==> config.mk <==
export PLATFORM = asap7
export DESIGN_NAME = decode_req_scheduler
export DESIGN_NICKNAME = d
export VERILOG_FILES = /design/src/rtl/decode_sched_pkg.sv /design/src/rtl/decode_req_scheduler_rr_arbiter.sv /design/src/rtl/decode_req_scheduler.sv
export SDC_FILE = /design/constraint.sdc
export NUM_CORES = 1
export LEC_CHECK = 0
export BUFFER_PORTS_ARGS = -buffer_cell BUFx4_ASAP7_75t_R
export CORE_ASPECT_RATIO = 0.9
export CORE_MARGIN = 1.5
export CORE_UTILIZATION = 25
export CORNER = WC
export CTS_CLUSTER_SIZE = 30
export DETAILED_ROUTE_END_ITERATION = 8
export PLACE_DENSITY = 0.51
export SKIP_CTS_REPAIR_TIMING = 1
export SLEW_MARGIN = 20
export SYNTH_ARGS = -nofsm -noshare
export SYNTH_HDL_FRONTEND = slang
export SYNTH_SLANG_ARGS = --single-unit
==> constraint.sdc <==
# times in ps, capacitances in fF
create_clock -name clk -period 611 [get_ports clk]
set_clock_uncertainty 10 [all_clocks]
set_input_delay 0 -clock clk [delete_from_list [all_inputs] [get_ports clk]]
set_output_delay 0 -clock clk [all_outputs]
set_load 5 [all_outputs]
==> src/rtl/decode_sched_pkg.sv <==
// Shared types and latency constants for the decode request scheduler.
package decode_sched_pkg;

  typedef enum logic [1:0] {
    IDLE    = 2'd0,
    ISSUE   = 2'd1,
    HOLD    = 2'd2,
    CAPTURE = 2'd3
  } state_t;

  // Grant-to-done latencies in clk cycles.
  localparam int LAT_NORMAL = 3;
  localparam int LAT_CRIT   = 4;
  localparam int LAT_ERR    = 1;

endpackage

==> src/rtl/decode_req_scheduler_rr_arbiter.sv <==
// Combinational round-robin arbiter: searches upward from ptr+1 with wrap-around.
module rr_arbiter #(
  parameter int NUM_REQ = 4,
  parameter int ID_W    = $clog2(NUM_REQ)
) (
  input  logic [NUM_REQ-1:0] req,
  input  logic [ID_W-1:0]    ptr,
  output logic [NUM_REQ-1:0] grant,
  output logic [ID_W-1:0]    gid,
  output logic               any
);

  always_comb begin
    logic [ID_W-1:0] cand;
    grant = '0;
    gid   = '0;
    any   = 1'b0;
    cand  = '0;
    for (int i = 1; i <= NUM_REQ; i++) begin
      cand = ID_W'((int'(ptr) + i) % NUM_REQ);
      if (!any && req[cand]) begin
        any         = 1'b1;
        grant[cand] = 1'b1;
        gid         = cand;
      end
    end
  end

endmodule

==> src/rtl/decode_req_scheduler.sv <==
// Round-robin scheduler sharing one registered one-hot decode datapath among
// NUM_REQ requesters, with a one-cycle hold on the multicycle CRIT_INDEX path.
module decode_req_scheduler
  import decode_sched_pkg::*;
#(
  parameter int FANOUT     = 64,
  parameter int IO_SIZE    = $clog2(FANOUT),
  parameter int NUM_REQ    = 4,
  parameter int ID_W       = $clog2(NUM_REQ),
  parameter int CRIT_INDEX = 0
) (
  input  logic                       clk,
  input  logic                       reset,
  input  logic [NUM_REQ-1:0]         req_valid,
  input  logic [NUM_REQ*IO_SIZE-1:0] req_index,
  output logic [NUM_REQ-1:0]         req_ready,
  output logic [IO_SIZE-1:0]         dec_inpBus,
  output logic                       dec_enable,
  input  logic [FANOUT-1:0]          dec_outBus,
  output logic                       done_valid,
  output logic [ID_W-1:0]            done_id,
  output logic                       done_hit,
  output logic                       done_err,
  output logic                       busy
);

  localparam logic [IO_SIZE:0]   FANOUT_L = (IO_SIZE+1)'(FANOUT);
  localparam logic [IO_SIZE-1:0] CRIT_L   = IO_SIZE'(CRIT_INDEX);

  function automatic logic [FANOUT-1:0] onehot(input logic [IO_SIZE-1:0] i);
    return FANOUT'(1) << i;
  endfunction

  state_t              state, state_nxt;
  logic [ID_W-1:0]     ptr;
  logic [ID_W-1:0]     id_q;
  logic [IO_SIZE-1:0]  idx_q;
  logic [NUM_REQ-1:0]  grant;
  logic [ID_W-1:0]     gid;
  logic                any;
  logic [IO_SIZE-1:0]  idx_in;
  logic                in_range;
  logic                take;

  rr_arbiter #(
    .NUM_REQ (NUM_REQ),
    .ID_W    (ID_W)
  ) u_arb (
    .req   (req_valid),
    .ptr   (ptr),
    .grant (grant),
    .gid   (gid),
    .any   (any)
  );

  always_comb begin
    idx_in = '0;
    for (int r = 0; r < NUM_REQ; r++) begin
      if (grant[r]) idx_in = req_index[r*IO_SIZE +: IO_SIZE];
    end
  end

  assign in_range = {1'b0, idx_in} < FANOUT_L;

  // Grant is Mealy in IDLE; reset masks it because state alone reads as IDLE.
  always_comb begin
    state_nxt  = state;
    req_ready  = '0;
    take       = 1'b0;
    dec_enable = 1'b0;
    case (state)
      IDLE: begin
        if (any && !reset) begin
          req_ready = grant;
          take      = 1'b1;
          state_nxt = in_range ? ISSUE : IDLE;
        end
      end
      ISSUE: begin
        dec_enable = 1'b1;
        state_nxt  = (idx_q == CRIT_L) ? HOLD : CAPTURE;
      end
      HOLD: begin
        dec_enable = 1'b1;
        state_nxt  = CAPTURE;
      end
      CAPTURE: state_nxt = IDLE;
      default: state_nxt = IDLE;
    endcase
  end

  assign dec_inpBus = idx_q;
  assign busy       = (state != IDLE);

  always_ff @(posedge clk or posedge reset) begin
    if (reset) state <= IDLE;
    else       state <= state_nxt;
  end

  // Grant latch, pointer and registered completion.
  always_ff @(posedge clk or posedge reset) begin
    if (reset) begin
      ptr        <= ID_W'(NUM_REQ - 1);
      id_q       <= '0;
      idx_q      <= '0;
      done_valid <= 1'b0;
      done_id    <= '0;
      done_hit   <= 1'b0;
      done_err   <= 1'b0;
    end else begin
      done_valid <= 1'b0;
      done_hit   <= 1'b0;
      done_err   <= 1'b0;
      if (take) begin
        ptr   <= gid;
        id_q  <= gid;
        idx_q <= idx_in;
        if (!in_range) begin
          done_valid <= 1'b1;
          done_err   <= 1'b1;
          done_id    <= gid;
        end
      end
      if (state == CAPTURE) begin
        done_valid <= 1'b1;
        done_hit   <= (dec_outBus == onehot(idx_q));
        done_id    <= id_q;
      end
    end
  end

endmodule

---- Yosys cells after proc, flatten, opt, wreduce, memory -nomap -nowiden ----
Cells that the tools add are included.
storage, ports and cells
  output and inout port bits .............. 17
  bits in registers ....................... 16
cells by class
  $add $sub $neg .......................... 4
  magnitude comparators ................... 8
  reductions and logical operators ........ 16
  equal/unequal tests ..................... 5
  shift-type cells ........................ 1
  bitwise gates (word level) .............. 3
  muxes and demuxes ....................... 43
operator list
  kind                                                                    number
  64-bit equality test                                                    1
  1-bit by 6-bit left shift with 64-bit output (first input constant)     1
  4-bit 2-to-1 mux                                                        6
  6-bit 2-to-1 mux                                                        4
  1-bit 2-to-1 mux                                                        18
  2-bit by 3-bit < comparator with 1-bit output (second input constant)   4
  2-bit 2-to-1 mux                                                        6
  4-bit OR                                                                3
  1-bit binary-select mux with 2-bit select                               4
  1-bit demux with 2-bit select                                           4
  2-bit by 1-bit >= comparator with 1-bit output (second input constant)  4
  1-bit logical AND                                                       8
  2-bit case mux with 4 select lines                                      1
  6-bit zero test                                                         1
  2-bit by 1-bit adder with 2-bit output (second input constant)          2
  2-bit adder (second input constant)                                     2
  2-bit equality test (second input constant)                             2
  1-bit zero test                                                         4
  2-bit by 1-bit equality test with 1-bit output (second input constant)  1
  2-bit zero test                                                         1
  2-bit inequality test (second input constant)                           1
  2-bit nonzero test                                                      1
  2-bit OR reduction                                                      1

---- Depth between registers and ports, before layout ----
Gate-level depths: netlist of run 1.
  word-level depth ........................ 17
  mapped depth ............................ 9
  mapped depth without buffers ............ 7

---- Hierarchy ----
Synthesis of run 1 repeated with hierarchy kept, for this count alone.
second synthesis, totals
  cells, all modules ...................... 357
  area total of the unflattened synthesis .. 41.057 um^2
modules (own cells, without submodules)
  module                area an instance (um^2)  times used  cells each
  decode_req_scheduler  37.427                   1           322
  rr_arbiter            3.630                    1           35

---- Worst setup path after synthesis of run 1 ----
OpenSTA, ideal clock, no wires.
  path type ............................... register to register
  from .................................... register idx_q[1], in the netlist dec_inpBus[1]
  to ...................................... register done_hit
  cell stages (with the launch flop) ...... 9
  clock period less this slack ............ 538.7 ps
  path buffers ............................ 2
  library setup time ...................... 36.0 ps
  path slack .............................. 72.3 ps
  arrival ................................. 492.8 ps
  data required time ...................... 565.0 ps
  cell sequence ........................... DFFASRHQNx1 > BUFx6f > BUFx2 > OR3x1 > OA21x2 > OR3x1 > OR5x1 > AOI211x1 > AND4x2
between the ends
  word-level cells in the longest chain between the ends .. 3
RTL lines
  element                                       line                         source
  start: declaration                            decode_req_scheduler.sv:37   logic [IO_SIZE-1:0] idx_q;
  start signal: assignment                      decode_req_scheduler.sv:117  idx_q <= idx_in;
  1-bit by 6-bit left shift with 64-bit output  decode_req_scheduler.sv:31   return FANOUT'(1) << i;
  64-bit equality test                          decode_req_scheduler.sv:126  done_hit <= (dec_outBus == onehot(idx_q));
  1-bit 2-to-1 mux                              decode_req_scheduler.sv:124  if (state == CAPTURE) begin
  end signal: assignment                        decode_req_scheduler.sv:126
  end: declaration                              decode_req_scheduler.sv:22   output logic done_hit,
No other way between the ends.
A chain may end at the register's enable or synchronous reset.

---- Worst setup path in the final report of run 1 ----
  from .................................... register idx_q[5], in the netlist dec_inpBus[5]
  to ...................................... register done_hit
The elaborated chain is that of the path after synthesis.

==> results.ini, run 1 <==
[pwr]
ir_drop_mv=2.07
switching_share=0.520
p_seq_frac=0.156
pwr-share-clk=0.040
p_int_mw=0.171
p_comb_frac=0.803
power_mw=0.357
leakage_nw=630
p_per_area_mw_per_mm2=6260
p_switching_mw=0.186

[clocking]
clockRootBuffer=BUFx4
ctsLongestPathBuffers=2
htree_levels=1
cts.clk_slew.worst_paths_ps=30
cts_made_buffers=3
cts_tree=built
clk_latency_ps=72
clkSinkCount=16

[yosys]
ys_top_cells_by_area=DFFASRHQNx1 14%, OR3x1 7.7%, OA21x2 7.5%
yosys.area_share.adder=0
syn_inst=393
synth_top_area_cell=DFFASRHQNx1
synth_warnings=1
yosys.area_share.simple=0.374
synth_ff_type=DFFASRHQNx1
ys_seq_area_frac=0.140
synth_comb_area_leader=simple AND/OR/NAND/NOR gates
synth_top_area_share=0.140
synth-xor-area-share=0.0373
synthesis.area_um2=43.4
syn_avg_cell_area_um2=0.110
synth_cell_types=45
ys_ff_latch=16
synth_compound_area_frac=0.327
synthArstFlopShare=1.00

[drt]
first_pass_iters=4
antenna_left=0
drtIter0Drc=98
vias=4533
drt-total-wl_mm=1.56
vias_per_cell=7.54
avgRoutedWirePerCell_um=2.60
route.detailed.drc=0

[place]
hpwl_mm=1.29
placedInstanceArea_um2=56.4
gp_congestion=0.616
portBuffers=109

[layout]
fin_util=0.340
final_cell_mix=112 x BUFx4, 44 x INVx1, 38 x OR3x1, 32 x OA21x2, 30 x AO21x1
nets=607
final_common_cell=BUFx4
diodes=0
fin_area_um2=57.0
regArea_um2=6.07
syn2layout_area_growth_pct=31.4
drive_gt1_frac=0.446
fillers=873
multiInputGateArea_um2=32.0

[job]
drv_cap=0

[timing]
final.min_clock_period_ps=577
finalCritPeriodShare=0.945
fin_tns_setup_ps=0
worst_pin_slew_ps=229
fmaxAchievable_ghz=1.73
rsz0062_at_grt=no
slew_headroom=0.283
slew_viol_final=0
finalSetupViolations=0
hold_viol=0

[min_path]
hold_class=in -> reg

[die]
start_util=0.258
core_um2=168
rows=45
die_y_um=15.5
dieArea_um2=262
fp.dieW_um=16.9
boundaryPins=111

[setup_path]
crit_path_end_kind=flip-flop
cp-start-kind=flip-flop
critical_path_required_ps=649
criticalPathCategory=reg -> reg
crit_fanout=14
arrival_ps=616

[outcome]
status=finished clean

[global_route]
grt_pass1_vias=4198
grt_overflow=0
grtUsageTotal=0.0695
grt_max_degree=32
grt_pass1_wl_mm=2.33

-- path summary, 6_finish.rpt --
| check | startpoint | to | slack (ps) | cells past startpoint |
|---|---|---|---|---|
| max in group asynchronous | reset | ptr[1]$_DFFE_PP1P_ | 477 | 3 |
| hold reg to reg | id_q[1]$_DFFE_PP0P_ | id_q[1]$_DFFE_PP0P_ | 75 | 1 |
| hold / removal | reset | state[0]$_DFFE_PP0P_ | 1 | 4 |
| setup / recovery | dec_inpBus[5]$_DFFE_PP0P_ | done_hit$_DFF_PP0_ | 34 | 7 |
| min in group asynchronous | reset | id_q[1]$_DFFE_PP0P_ | 15 | 3 |
| setup reg to reg | dec_inpBus[5]$_DFFE_PP0P_ | done_hit$_DFF_PP0_ | 34 | 7 |
-- cell usage after synthesis, drive strengths merged, types with 14 or more instances --
master,n
OA21,32
NAND2,18
OR3,38
BUF,30
NOR2,14
AND4,15
OR4,19
INV,46
AND3,17
AO21,30
AND2,18
DFFASRHQN,16
-- power groups by stage --
| stage | logic (mW) | registers, mW | clock network, mW |
|---|---|---|---|
| after global routing | 0.298 | 0.0571 | 0.0152 |
| final | 0.287 | 0.0559 | 0.0143 |
| after floorplan | 0.239 | 0.0489 | 0 |
| after CTS | 0.285 | 0.0561 | 0.0147 |
| after detailed placement | 0.285 | 0.0567 | 0 |
| after global placement | 0.284 | 0.0564 | 0 |
-- cells by family (layout without fill, tap and decap cells) --
group | Yosys count | count (layout)
buffers and inverters | 76 | 179
other | 2 | 17
flip-flops | 16 | 16
AO/OA/AOI/OAI | 122 | 122
AND/OR/NAND/NOR | 167 | 167
XOR/XNOR | 10 | 10
-- final cells by class --
type,instances,area share
Tap cell,90,0.0460
Clock buffer,3,0.00537
Multi-Input combinational cell,299,0.561
Inverter,46,0.0358
Tie cell,17,0.0130
Timing Repair Buffer,130,0.232
Sequential cell,16,0.106
-- through the flow --
stage               hold slack (ps)  setup slack (ps)  cells
global placement               57.7              39.3    594
global route                  0.699              19.7    601
CTS                           -22.1              36.2    597
floorplan                      14.4              72.3    408
detailed placement             58.5              34.1    594
finish                         1.40              33.5    601
-- sequential cells by signal, indices dropped and copies added, names as in the netlist --
| signal | flops |
|---|---|
| done_valid | 1 |
| dec_inpBus | 6 |
| id_q | 2 |
| done_id | 2 |
| ptr | 2 |
| done_hit | 1 |
| state | 2 |
-- per-layer routing --
layer / track usage / up-vias / wire length (um)
M1: - / 1685 / -
M2: 0.157 / 2411 / 583
M3: 0.132 / 356 / 705
M4: 0.0262 / 81 / 179
M5: 0.0231 / 0 / 94
M6: 0 / 0 / 0
M7: 0 / - / 0
-- worst max-delay path, cell delays in order (launching register included) --
cell	delay, ps
DFFASRHQNx1	117
BUFx3	64
OR4x2	96
OA21x2	46
OR5x1	74
OR5x1	73
NOR3x1	24
AND4x2	49
(Power assumes the default switching activity.)
==> inputs of run 2 (changes only) <==
--- a/config.mk
+++ b/config.mk
@@ -7,3 +7,3 @@
 export LEC_CHECK = 0
-export BUFFER_PORTS_ARGS = -buffer_cell BUFx4_ASAP7_75t_R
+export BUFFER_PORTS_ARGS = -buffer_cell BUFx2_ASAP7_75t_R
 export CORE_ASPECT_RATIO = 0.9
@@ -12,3 +12,3 @@
 export CORNER = WC
-export CTS_CLUSTER_SIZE = 30
+export CTS_CLUSTER_SIZE = 24
 export DETAILED_ROUTE_END_ITERATION = 8
==> constraint.sdc (replaced) <==
# times in ps, capacitances in fF
create_clock -name clk -period 611 [get_ports clk]
set_clock_uncertainty 10 [all_clocks]
set_input_delay 30.55 -clock clk [delete_from_list [all_inputs] [get_ports clk]]
set_output_delay 30.55 -clock clk [all_outputs]
set_load 5 [all_outputs]
==> run 2 against run 1 <==
The run now ends with hold timing unresolved. Design area fell by 6.0%. Via count increased by 1.7%. First-iteration DRC count grew 15%. Core utilization is 2.0 points lower. Combinational power decreased by 4%. Highest routed layer unchanged. Worst setup slack lost 2.0 ps. Global-route usage about the same. Routed wire length rose by 1.2%. Count of clock-buffer cells in the layout increased by 1. Critical endpoint unchanged.
==> results.ini, run 2 (synthesis gave the netlist of run 1 again) <==
[pwr]
leakage_nw=543
p_comb_frac=0.783
pwr-share-clk=0.055
p_per_area_mw_per_mm2=6550
p_int_mw=0.163
switching_share=0.535
power_mw=0.351
p_seq_frac=0.162
ir_drop_mv=1.88
p_switching_mw=0.188

[drt]
route.detailed.drc=0
drtIter0Drc=113
avgRoutedWirePerCell_um=2.64
m2_length_um=574
first_pass_iters=5
m4_length_um=199
vias_per_cell=7.71
antenna_left=0
wl_m3_um=709
vias=4611
drt-total-wl_mm=1.58

[setup_path]
crit_path_end_kind=flip-flop
rr_worst_depth=7
cpMostUsedCell=OR5x1
path_cells=INVx1 -> OR5x1 -> AO22x1 -> AO221x1 -> OR5x1 -> NOR3x1 -> AND4x2
cp-start-kind=flip-flop
crit_path_max_incr_delay_ps=124
crit_family=simple AND/OR/NAND/NOR gates
crit_cells=7
arrival_ps=619
crit_slowest_cell=DFFASRHQNx1
path_buf_inv=1
critical_path_required_ps=651
crit_fanout=13
criticalPathCategory=reg -> reg

[place]
gp_congestion=0.586
hpwl_mm=1.29
portBuffers=109

[timing]
final.min_clock_period_ps=579
hold_ws_ps=-1.69
fmaxAchievable_ghz=1.73
slew_viol_final=0
finalSetupViolations=0
worst_pin_slew_ps=230
finalCritPeriodShare=0.948
fin_tns_setup_ps=0
rsz0062_at_grt=no
slew_headroom=0.281
hold_viol=1

[global_route]
grt_max_degree=32
grt_overflow=0
grt_pass1_wl_mm=2.33
grtUsageTotal=0.0692
grt_pass1_vias=4232

[layout]
diodes=0
largest_reg_flops=6
multiInputGateArea_um2=32.0
fillers=847
final_common_cell=BUFx2
nets=603
regArea_um2=6.07
fin_util=0.319
syn2layout_area_growth_pct=23.5
drive_gt1_frac=0.443
final_cell_mix=118 x BUFx2, 44 x INVx1, 38 x OR3x1, 32 x OA21x2, 30 x AO21x1

[die]
boundaryPins=111
core_um2=168
dieArea_um2=262
start_util=0.258
fp.dieW_um=16.9
die_y_um=15.5
rows=45

[min_path]
hold_class=in -> reg
hold_depth=3

[clocking]
cts.clk_slew.worst_paths_ps=31
clkSinkCount=16
clk_latency_ps=73
cts_made_buffers=3
clockRootBuffer=BUFx4
ctsLongestPathBuffers=2
htree_levels=1
cts_tree=built

[outcome]
status=complete, but fails checks
violations=hold timing

[job]
drv_cap=0

==> run 2: final cells by class <==
type / count / share of cell area
Multi-Input combinational cell: 299 / 0.597
Timing Repair Buffer: 126 / 0.180
Sequential cell: 16 / 0.113
Tap cell: 90 / 0.0490
Inverter: 46 / 0.0381
Tie cell: 17 / 0.0139
Clock buffer: 4 / 0.00897
==> run 2: power groups by stage <==
stage,Sequential [mW],Combinational [mW],Clock (mW)
after floorplan,0.0489,0.239,0
after global placement,0.0572,0.272,0
after detailed placement,0.0576,0.272,0
after CTS,0.0571,0.272,0.0195
after global routing,0.0580,0.285,0.0202
final,0.0570,0.275,0.0193
==> run 2: metrics by stage <==
stage                     worst slack (ps)  cell area (um^2)  hold slack, ps  cells
after floorplan                       72.3              44.1            45.0    408
after global placement                35.9              53.1            77.0    594
after detailed placement              35.7              53.1            77.2    594
after CTS                             37.4              53.6           -1.77    598
after global routing                  16.6              53.6           0.287    598
final                                 31.5              53.6           -1.69    598
==> run 2: final timing paths <==
path	from	to	slack, ps
worst min register to register	id_q[1]$_DFFE_PP0P_	id_q[1]$_DFFE_PP0P_	75
worst max-delay path	dec_inpBus[5]$_DFFE_PP0P_	done_hit$_DFF_PP0_	32
worst max register to register	dec_inpBus[5]$_DFFE_PP0P_	done_hit$_DFF_PP0_	32
worst min-delay path	reset	state[0]$_DFFE_PP0P_	-2
max in group asynchronous	reset	ptr[1]$_DFFE_PP1P_	484
min in group asynchronous	reset	done_id[1]$_DFFE_PP0P_	7
==> run 2: tightest hold or removal path, stage by stage <==
cell     delay [ps]
BUFx2            22
AOI21x1          17
OA22x2           36
==> run 2: metal layers <==
| metal | part of all wire | global-route usage | up-vias |
|---|---|---|---|
| M7 | 0 | 0 | - |
| M6 | 0 | 0 | 0 |
| M5 | 0.061 | 0.0229 | 0 |
| M4 | 0.13 | 0.0241 | 85 |
| M3 | 0.45 | 0.133 | 419 |
| M2 | 0.36 | 0.156 | 2429 |
| M1 | - | - | 1678 |
